**src/rtl/fir_pkg.sv**
```systemverilog
// Shared definitions for the FIR tap sequencer: state encoding, default tap
// count and the tap-index width derivation used by control and datapath.
package fir_pkg;

    localparam int NTAPS_DEF = 8;

    // Tap-index width for a given tap count; never narrower than one bit.
    function automatic int tap_width(input int ntaps);
        return (ntaps < 2) ? 1 : $clog2(ntaps);
    endfunction

    localparam int TAP_W_DEF = tap_width(NTAPS_DEF);

    localparam logic [1:0] ST_IDLE  = 2'd0;
    localparam logic [1:0] ST_SHIFT = 2'd1;
    localparam logic [1:0] ST_MAC   = 2'd2;
    localparam logic [1:0] ST_OUT   = 2'd3;

endpackage

```
**src/rtl/fir_tap_counter.sv**
```systemverilog
// Tap index counter: counts 0..NTAPS-1 while enabled, returns to 0 after the
// terminal tap so it never runs past the last coefficient.
module fir_tap_counter
    import fir_pkg::*;
#(
    parameter int NTAPS = NTAPS_DEF,
    parameter int TAP_W = tap_width(NTAPS)
) (
    input  logic             clk,
    input  logic             rst,
    input  logic             clr,
    input  logic             en,
    output logic [TAP_W-1:0] cnt,
    output logic             tc
);

    logic [TAP_W-1:0] cnt_q;
    logic [TAP_W-1:0] cnt_d;

    assign tc  = (cnt_q == TAP_W'(NTAPS - 1));
    assign cnt = cnt_q;

    // NOTE: the default assignment first keeps this block free of inferred latches.
    always_comb begin
        cnt_d = cnt_q;
        if (clr) begin
            cnt_d = '0;
        end else if (en) begin
            cnt_d = tc ? '0 : cnt_q + TAP_W'(1);
        end
    end

    // NOTE: state updates use non-blocking assignments so every flop samples pre-edge values.
    always_ff @(posedge clk or negedge rst) begin
        if (!rst) begin
            cnt_q <= '0;
        end else begin
            cnt_q <= cnt_d;
        end
    end

endmodule

```
**src/rtl/fir_ctrl.sv**
```systemverilog
// FIR filter sequencer: accepts a sample, shifts the delay line, walks the
// taps through a shared MAC and holds the result until downstream takes it.
module fir_ctrl
    import fir_pkg::*;
#(
    parameter int NTAPS = NTAPS_DEF,
    parameter int TAP_W = tap_width(NTAPS)
) (
    input  logic             clk,
    input  logic             rst,
    input  logic             in_valid,
    output logic             in_ready,
    input  logic             out_ready,
    output logic             out_valid,
    input  logic             flush,
    output logic             shift_en,
    output logic             dl_clr,
    output logic [TAP_W-1:0] tap_idx,
    output logic             mac_en,
    output logic             mac_clr,
    output logic             busy
);

    logic [1:0] state_q, state_d;
    logic       in_ready_q, in_ready_d;
    logic       out_valid_q, out_valid_d;
    logic       shift_en_q, shift_en_d;
    logic       dl_clr_q, dl_clr_d;
    logic       mac_en_q, mac_en_d;
    logic       mac_clr_q, mac_clr_d;
    logic       busy_q, busy_d;
    logic       cnt_clr, cnt_en, cnt_tc;

    fir_tap_counter #(
        .NTAPS (NTAPS),
        .TAP_W (TAP_W)
    ) u_tap_counter (
        .clk (clk),
        .rst (rst),
        .clr (cnt_clr),
        .en  (cnt_en),
        .cnt (tap_idx),
        .tc  (cnt_tc)
    );

    assign cnt_clr = flush || (state_q != ST_MAC);
    assign cnt_en  = (state_q == ST_MAC);

    always_comb begin
        state_d = state_q;
        if (flush) begin
            state_d = ST_IDLE;
        end else begin
            case (state_q)
                ST_IDLE:  if (in_valid && in_ready_q) state_d = ST_SHIFT;
                ST_SHIFT: state_d = ST_MAC;
                ST_MAC:   if (cnt_tc) state_d = ST_OUT;
                ST_OUT:   if (out_ready) state_d = ST_IDLE;
                default:  state_d = ST_IDLE;
            endcase
        end
    end

    // Outputs are decoded from the next state so each one is a plain flop.
    always_comb begin
        in_ready_d  = (state_d == ST_IDLE) && !flush;
        out_valid_d = (state_d == ST_OUT);
        shift_en_d  = (state_d == ST_SHIFT);
        dl_clr_d    = flush;
        mac_en_d    = (state_d == ST_MAC);
        mac_clr_d   = (state_d == ST_MAC) && (state_q != ST_MAC);
        busy_d      = (state_d != ST_IDLE);
    end

    always_ff @(posedge clk or negedge rst) begin
        if (!rst) begin
            state_q     <= ST_IDLE;
            in_ready_q  <= 1'b0;
            out_valid_q <= 1'b0;
            shift_en_q  <= 1'b0;
            dl_clr_q    <= 1'b0;
            mac_en_q    <= 1'b0;
            mac_clr_q   <= 1'b0;
            busy_q      <= 1'b0;
        end else begin
            state_q     <= state_d;
            in_ready_q  <= in_ready_d;
            out_valid_q <= out_valid_d;
            shift_en_q  <= shift_en_d;
            dl_clr_q    <= dl_clr_d;
            mac_en_q    <= mac_en_d;
            mac_clr_q   <= mac_clr_d;
            busy_q      <= busy_d;
        end
    end

    assign in_ready  = in_ready_q;
    assign out_valid = out_valid_q;
    assign shift_en  = shift_en_q;
    assign dl_clr    = dl_clr_q;
    assign mac_en    = mac_en_q;
    assign mac_clr   = mac_clr_q;
    assign busy      = busy_q;

endmodule
```
**config.mk**
```make
export PLATFORM = asap7
export DESIGN_NAME = fir_ctrl
export DESIGN_NICKNAME = d
export VERILOG_FILES = /design/src/rtl/fir_pkg.sv /design/src/rtl/fir_tap_counter.sv /design/src/rtl/fir_ctrl.sv
export SDC_FILE = /design/constraint.sdc
export NUM_CORES = 1
export LEC_CHECK = 0
export BUFFER_PORTS_ARGS = -buffer_cell BUFx4_ASAP7_75t_R
export CORE_UTILIZATION = 30
export CORNER = TC
export CTS_CLUSTER_SIZE = 8
export DETAILED_ROUTE_END_ITERATION = 8
export HOLD_SLACK_MARGIN = 2.0
export SETUP_SLACK_MARGIN = 5.0
export SLEW_MARGIN = 20
export SYNTH_ARGS = -nofsm -noshare
export SYNTH_HDL_FRONTEND = slang
export SYNTH_SLANG_ARGS = --single-unit
```
**constraint.sdc**
```tcl
# times in ps, capacitances in fF
create_clock -name clk -period 448 [get_ports clk]
set_clock_uncertainty 5 [all_clocks]
set_input_delay 89.6 -clock clk [delete_from_list [all_inputs] [get_ports clk]]
set_output_delay 89.6 -clock clk [all_outputs]
set_load 0.5 [all_outputs]
```
==> results.sh, run 1 <==
export IMPL_status="finished clean"
export IMPL_setup_violations=0
export IMPL_path_max_fanout=4
export IMPL_drv_slew=0
export IMPL_synth_seq_cells=12
export IMPL_netlist_area_um2=7.63
export IMPL_syn_avg_cell_area_um2=0.156
export IMPL_final_cell_mix="14 x BUFx4, 12 x DFFASRHQNx1, 12 x TIEHIx1, 11 x INVx1"
export IMPL_ctsLongestPathBuffers=2
export IMPL_power_w=0.0000471
export IMPL_vias_per_cell=4.21
export IMPL_detail_route_wl_per_cell_um=0.991
export IMPL_grt_pass1_vias=479
export IMPL_routed_wl_um=111
export IMPL_yosys_area_share_xor_xnor_pct=2.10
export IMPL_core_um2=24.1
export IMPL_synth_compound_area_share_pct=9.18
export IMPL_worst_ep_required_time_ps=353
export IMPL_cts_setup_buffers=0
export IMPL_largest_reg_flops=3
export IMPL_dp_hpwl_um=92.1
export IMPL_dpl_cell_area_um2=10.4
export IMPL_synthArstFlopShare_pct=100
export IMPL_cap_violations=0
export IMPL_antennaDiodeCount=0
export IMPL_p_per_area_mw_per_mm2=4420
export IMPL_place_gp_congestion=0.458
export IMPL_worstSetupPathType="reg -> out"
export IMPL_hold_violations=0
export IMPL_ant_nets=0
export IMPL_drtPass1Iterations=2
export IMPL_num_vias=472
export IMPL_end_kind="output port"
export IMPL_fin_setup_tns_ps=0
export IMPL_io_pins=15
export IMPL_cts_buffers=3
export IMPL_dieHeight_um=7.04
export IMPL_period_needed_ps=252
export IMPL_drc=0
export IMPL_first_iter_violations=8
export IMPL_yosys_area_share_simple_pct=17.0
export IMPL_rsz0062_at_grt="no"
export IMPL_overflow=0
export IMPL_synth_comb_area_leader="simple AND/OR/NAND/NOR gates"
export IMPL_grt_max_degree=13
export IMPL_synth_adder_area_share_pct=0
export IMPL_synthFlopType="DFFASRHQNx1"
export IMPL_postSynthCellCount=49
export IMPL_tritoncts_num_sinks=12
export IMPL_die_w_um=7.04
export IMPL_ctsHtreeMaxLevel=1
export IMPL_fillers=131
export IMPL_rows=18
export IMPL_cts_root_buf="BUFx2"
export IMPL_start_util_pct=31.6
export IMPL_worstMarginPinSlew_ps=57.4
export IMPL_cts_tree="done"
export IMPL_design_area_um2=10.7
export IMPL_ir_worst_vdd_v=0.00155
export IMPL_clkLatencyLatePin_ps=40
export IMPL_timing_final_crit_share_pct=56.3
export IMPL_final_common_cell="BUFx4"
export IMPL_pre_cts_ws_ps=219
export IMPL_port_buffers=14
export IMPL_dieArea_um2=49.6
export IMPL_track_usage_pct=3.27
export IMPL_slew_headroom_pct=82.1
export IMPL_postLayoutSetupSlackWorst_ps=196
export IMPL_ctsHoldBuffers=0
export IMPL_fmax_ghz=3.97
export IMPL_yosysUniqueCellTypes=19
export IMPL_cts_resized=0
export IMPL_p_leak_nw=7.57
export IMPL_drive_gt1_share_pct=39.5
export IMPL_hold_path_class="in -> async"
export IMPL_yosysWarnings=1
export IMPL_seq_area_frac_synth_pct=59.7
export IMPL_areaGrowthSynthToFinish_pct=39.8
export IMPL_grt_pass1_wl_um=200
export IMPL_nNetsFinal=83
export IMPL_path_clk_slew_ps=20
export IMPL_cp_arrival_ps=158
export IMPL_cp_start_kind="flop"
final cells by class:
cell class              instances  area, µm²  share of cell area, %
tie cells                      12      0.525                   4.92
multi-input cells              20       2.16                   20.2
repair buffers                 14       1.43                   13.4
flip-flops and latches         12       4.55                   42.7
clock buffers                   3      0.219                   2.05
inverters                      15      0.729                   6.84
well taps                      36       1.05                   9.85
through the flow:
stage	instances	util [%]	hold WS, ps
2_1_floorplan	60	-	63.4
3_3_place_gp	109	43.2	77.7
3_5_place_dp	109	43.2	76.7
4_1_cts	112	44.1	42.2
5_1_grt	112	44.1	40.1
6_report	112	44.1	42.5
Yosys cell counts (2+ instances only):
master	n	area, µm²
NOR3x1	2	0.321
AND2x2	2	0.175
AO21x1	2	0.175
DFFASRHQNx1	12	4.55
AND3x1	3	0.262
AO21x2	2	0.204
OA21x2	2	0.204
INVx2	3	0.175
INVx1	11	0.481
cells by family after synthesis:
group           after synthesis
compound gates                7
other cells                   1
flops                        12
buf+inv                      16
xor+xnor                      1
simple gates                 12
routing by layer:
metal / up-vias / wire length [µm] / global-route usage, % / part of all wire [%]
M1: 191 / - / - / -
M2: 242 / 42 / 6.49 / 38
M3: 28 / 52 / 5.74 / 47
M4: 11 / 8 / 1.59 / 7.2
M5: 0 / 8 / 2.56 / 7.2
M6: 0 / 0 / 0 / 0
M7: - / 0 / 0 / 0
critical path, stage by stage (launching register included):
cell,delay [ps]
DFFASRHQNx1,75
INVx2,17
BUFx4,26
power breakdown:
group            total, W  switching [W]  internal, W
Sequential      0.0000223    0.000000909    0.0000213
Combinational  0.00000860     0.00000402   0.00000457
Clock           0.0000163     0.00000937   0.00000691
final timing paths:
kind / to / cells after the start / slack, ps / startpoint
setup reg to reg: shift_en / 3 / 238 / state_q[0]
hold reg to reg: mac_clr / 1 / 75 / state_q[1]
max in group asynchronous: u_tap_counter.cnt[2] / 1 / 380 / rst
hold / removal: u_tap_counter.cnt[1] / 1 / 42 / rst
min in group clk: dl_clr / 1 / 54 / flush
setup / recovery: tap_idx[0] / 2 / 196 / u_tap_counter.cnt[0]
Note: power is estimated with default switching activity, not from simulation.
==> run 2, diff against run 1 <==
- clock period: 448 -> 242 ps (I/O delays scaled with it)
==> results.sh, run 2 (synthesis gave the netlist of run 1 again) <==
export IMPL_io_pins=15
export IMPL_place_gp_congestion=0.458
export IMPL_end_kind="output port"
export IMPL_port_buffers=14
export IMPL_first_iter_violations=14
export IMPL_overflow=0
export IMPL_grt_pass1_vias=480
export IMPL_worstMarginPinSlew_ps=55.6
export IMPL_cts_buffers=3
export IMPL_period_needed_ps=211
export IMPL_path_max_fanout=4
export IMPL_design_area_um2=10.7
export IMPL_cp_arrival_ps=158
export IMPL_fillers=137
export IMPL_drive_gt1_share_pct=40.3
export IMPL_worst_ep_required_time_ps=189
export IMPL_drv_slew=0
export IMPL_largest_reg_flops=3
export IMPL_power_w=0.0000878
export IMPL_p_leak_nw=7.64
export IMPL_grt_pass1_wl_um=197
export IMPL_core_um2=24.1
export IMPL_ctsLongestPathBuffers=2
export IMPL_dp_cells=109
export IMPL_ant_nets=0
export IMPL_drtPass1Iterations=2
export IMPL_final_common_cell="BUFx4"
export IMPL_cts_root_buf="BUFx2"
export IMPL_instances_no_fill=113
export IMPL_vias_per_cell=4.50
export IMPL_path_clk_slew_ps=21
export IMPL_grt_max_degree=13
export IMPL_dieArea_um2=49.6
export IMPL_rows=18
export IMPL_hold_path_class="in -> reg"
export IMPL_hold_violations=0
export IMPL_detail_route_wl_per_cell_um=1.02
export IMPL_die_w_um=7.04
export IMPL_dp_hpwl_um=94
export IMPL_cap_violations=0
export IMPL_num_vias=509
export IMPL_routed_wl_um=115
export IMPL_tritoncts_num_sinks=12
export IMPL_ctsHtreeMaxLevel=1
export IMPL_timing_final_crit_share_pct=87.4
export IMPL_p_per_area_mw_per_mm2=8190
export IMPL_antennaDiodeCount=0
export IMPL_track_usage_pct=3.24
export IMPL_start_util_pct=31.6
export IMPL_worstSetupPathType="reg -> out"
export IMPL_areaGrowthSynthToFinish_pct=40.7
export IMPL_ir_worst_vdd_v=0.00257
export IMPL_final_cell_mix="14 x BUFx4, 12 x DFFASRHQNx1, 12 x TIEHIx1, 11 x INVx1, 4 x BUFx2"
export IMPL_slew_headroom_pct=82.6
export IMPL_drc=0
export IMPL_fin_setup_tns_ps=0
export IMPL_nNetsFinal=84
export IMPL_clkLatencyLatePin_ps=40
export IMPL_cts_tree="done"
export IMPL_dpl_cell_area_um2=10.4
export IMPL_dieHeight_um=7.04
export IMPL_rsz0062_at_grt="no"
export IMPL_status="finished clean"
export IMPL_fmax_ghz=4.73
export IMPL_setup_violations=0
export IMPL_cp_start_kind="flop"
==> run 2: cell types whose count changed in the layout (fill, tap and decap cells not counted), sizes merged <==
cell,before,now
BUF,17,18
==> run 2: path summary, 6_finish.rpt <==
check / startpoint / endpoint / slack [ps] / cells after the start
max: u_tap_counter.cnt[0] / tap_idx[0] / 31 / 2
min: flush / dl_clr / 12 / 1
max reg2reg: state_q[0] / shift_en / 33 / 3
min reg2reg: state_q[1] / mac_clr / 72 / 1
max in group asynchronous: rst / dl_clr / 200 / 2
min in group asynchronous: rst / state_q[1] / 16 / 2
==> run 2: power by group <==
| group | switching (W) | total [W] | internal (W) |
|---|---|---|---|
| Clock | 0.0000177 | 0.0000305 | 0.0000128 |
| Sequential | 0.00000162 | 0.0000411 | 0.0000395 |
| Combinational | 0.00000751 | 0.0000162 | 0.00000866 |
| Total | 0.0000269 | 0.0000878 | 0.0000610 |
==> run 2: routing by layer <==
| metal | GRT usage (%) | vias to the layer above | wire length (µm) |
|---|---|---|---|
| M5 | 2.47 | 0 | 8 |
| M4 | 1.84 | 13 | 11 |
| M1 | - | 193 | - |
| M6 | 0 | 0 | 0 |
| M7 | 0 | - | 0 |
| M2 | 5.78 | 268 | 37 |
| M3 | 6.06 | 35 | 57 |
==> run 2: stage by stage <==
stage | hold slack [ps] | utilization [%] | worst slack [ps]
2_1_floorplan | 22.2 | - | 46.9
3_3_place_gp | 48.2 | 43.2 | 39.5
3_5_place_dp | 48.1 | 43.2 | 37.8
4_1_cts | 11.6 | 44.4 | 29.9
5_1_grt | 9.47 | 44.4 | 25.0
6_report | 12.4 | 44.4 | 30.6
==> run 2: layout make-up <==
cell class	instances	area (µm²)	area share, %
flip-flops and latches	12	4.55	42.4
multi-input cells	20	2.16	20.1
repair buffers	15	1.50	14.0
well taps	36	1.05	9.78
inverters	15	0.729	6.79
tie cells	12	0.525	4.89
clock buffers	3	0.219	2.04
==> run 2: timing repair <==
item                                   in CTS  in global routing
setup buffers                               0                  0
gates resized for setup                     0                  0
hold buffers                                1                  0
endpoints found under the hold margin      12                  0
==> run 2: worst max-delay path, stage by stage (launching register included) <==
cell and delay (ps):
DFFASRHQNx1 75, INVx2 17, BUFx4 26
==> run 3, diff against run 2 <==
- CORE_UTILIZATION: 30 -> 45
- PLACE_DENSITY: unset -> 0.7
- SKIP_CTS_REPAIR_TIMING: unset -> 1
==> results.sh, run 3 (synthesis gave the netlist of run 1 again) <==
export IMPL_overflow=0
export IMPL_dieArea_um2=37.4
export IMPL_period_needed_ps=214
export IMPL_fmax_ghz=4.68
export IMPL_vias_per_cell=4.71
export IMPL_ctsLongestPathBuffers=2
export IMPL_cp_num_buf_inv=0
export IMPL_drv_slew=0
export IMPL_slowest_stage="DFFASRHQNx1"
export IMPL_die_w_um=6.12
export IMPL_hold_depth=1
export IMPL_ctsHtreeMaxLevel=1
export IMPL_worst_ep_required_time_ps=260
export IMPL_cts_root_buf="BUFx2"
export IMPL_dieHeight_um=6.12
export IMPL_reg2reg_to="shift_en"
export IMPL_final_util_pct=69.7
export IMPL_clkLatencyLatePin_ps=40
export IMPL_worstMarginPinSlew_ps=57.0
export IMPL_cp_start_kind="flop"
export IMPL_hp_start="flush"
export IMPL_path_clk_slew_ps=23
export IMPL_path_max_fanout=6
export IMPL_cts_tree="done"
export IMPL_core_um2=15.3
export IMPL_antennaDiodeCount=0
export IMPL_dp_hpwl_um=93.2
export IMPL_final_cell_mix="14 x BUFx4, 12 x DFFASRHQNx1, 12 x TIEHIx1, 11 x INVx1, 4 x BUFx2"
export IMPL_grt_pass1_wl_um=200
export IMPL_final_common_cell="BUFx4"
export IMPL_status="finished clean"
export IMPL_cts_buffers=3
export IMPL_cap_violations=0
export IMPL_p_per_area_mw_per_mm2=9630
export IMPL_hold_path_class="in -> reg"
export IMPL_hold_end="dl_clr"
export IMPL_p_leak_nw=7.88
export IMPL_r2r_start="state_q[0]"
export IMPL_areaGrowthSynthToFinish_pct=40.0
export IMPL_r2r_cells=3
export IMPL_detail_route_wl_per_cell_um=1.08
export IMPL_path_delay_family="flip-flops"
export IMPL_drive_gt1_share_pct=41.0
export IMPL_io_pins=15
export IMPL_nNetsFinal=84
export IMPL_cp_slowest_stage_delay_ps=81
export IMPL_rrSetupSlack_ps=28
export IMPL_place_gp_congestion=0.475
export IMPL_ant_nets=0
export IMPL_first_iter_violations=11
export IMPL_setup_violations=0
export IMPL_cp_arrival_ps=232
export IMPL_rsz0062_at_grt="no"
export IMPL_start_util_pct=49.8
export IMPL_rows=14
export IMPL_grt_max_degree=13
export IMPL_num_vias=499
export IMPL_grt_pass1_vias=492
export IMPL_worstPathCellList="NOR2x1, AO32x1, AND3x2"
export IMPL_drtPass1Iterations=2
export IMPL_timing_final_crit_share_pct=88.3
export IMPL_end_kind="flop"
export IMPL_tritoncts_num_sinks=12
export IMPL_fin_setup_tns_ps=0
export IMPL_drc=0
export IMPL_hold_violations=0
export IMPL_port_buffers=14
export IMPL_largest_reg_flops=3
export IMPL_routed_wl_um=114
export IMPL_worstSetupPathType="reg -> reg"
export IMPL_slew_headroom_pct=82.2
export IMPL_track_usage_pct=4.53
export IMPL_ir_worst_vdd_v=0.00291
## run 3: changes by cell type in the layout (fill, tap and decap cells not counted), sizes merged
cell,change
BUF,+1
## run 3: metal layers
metal  track usage [%]  wire (µm)  vias to the layer above
M5                2.18          5                        0
M6                   0          0                        0
M7                   0          0                        -
M1                   -          -                      194
M4                2.83         16                       10
M2                8.06         36                      260
M3                9.26         56                       35
## run 3: worst max-delay path by stage
stage	start	end	slack [ps]	cells past startpoint
after floorplan	state_q[0]	shift_en	47	4
after global placement	state_q[0]	shift_en	39	3
after detailed placement	state_q[0]	shift_en	34	3
after CTS	u_tap_counter.cnt[0]	tap_idx[0]	29	2
after global routing	state_q[0]	shift_en	23	3
final	state_q[0]	shift_en	28	3
## run 3: area by class of cell
class | instances | area (µm²)
fill | 87 | 4.64
sequential | 12 | 4.55
multi-input combinational | 20 | 2.16
timing repair buffer | 15 | 1.50
tap | 28 | 0.816
inverter | 15 | 0.729
tie | 12 | 0.525
clock buffer | 4 | 0.394
## run 3: power breakdown
part	switching [W]	total (W)	leakage, nW	internal [W]
registers	0.00000171	0.0000412	1.80	0.0000394
logic	0.00000754	0.0000162	5.64	0.00000866
clock network	0.0000190	0.0000455	0.443	0.0000264
## run 3: metrics by stage
| step | worst slack (ps) | cells | total power [W] | area [µm²] | hold slack [ps] |
|---|---|---|---|---|---|
| 2_1_floorplan | 46.9 | 60 | 0.0000517 | 8.11 | 22.2 |
| 3_3_place_gp | 38.6 | 101 | 0.0000580 | 10.2 | 47.9 |
| 3_5_place_dp | 33.7 | 101 | 0.0000583 | 10.2 | 48.2 |
| 4_1_cts | 29.2 | 105 | 0.000103 | 10.6 | -0.762 |
| 5_1_grt | 22.8 | 106 | 0.000107 | 10.7 | 9.54 |
| 6_report | 28.3 | 106 | 0.000103 | 10.7 | 11.8 |
## run 3: worst reg2reg max path: cells and delay by family, from the launching register on
| family | cells | stage delay, ps |
|---|---|---|
| flops | 1 | 81 |
| simple gates | 2 | 59 |
| compound gates | 1 | 51 |
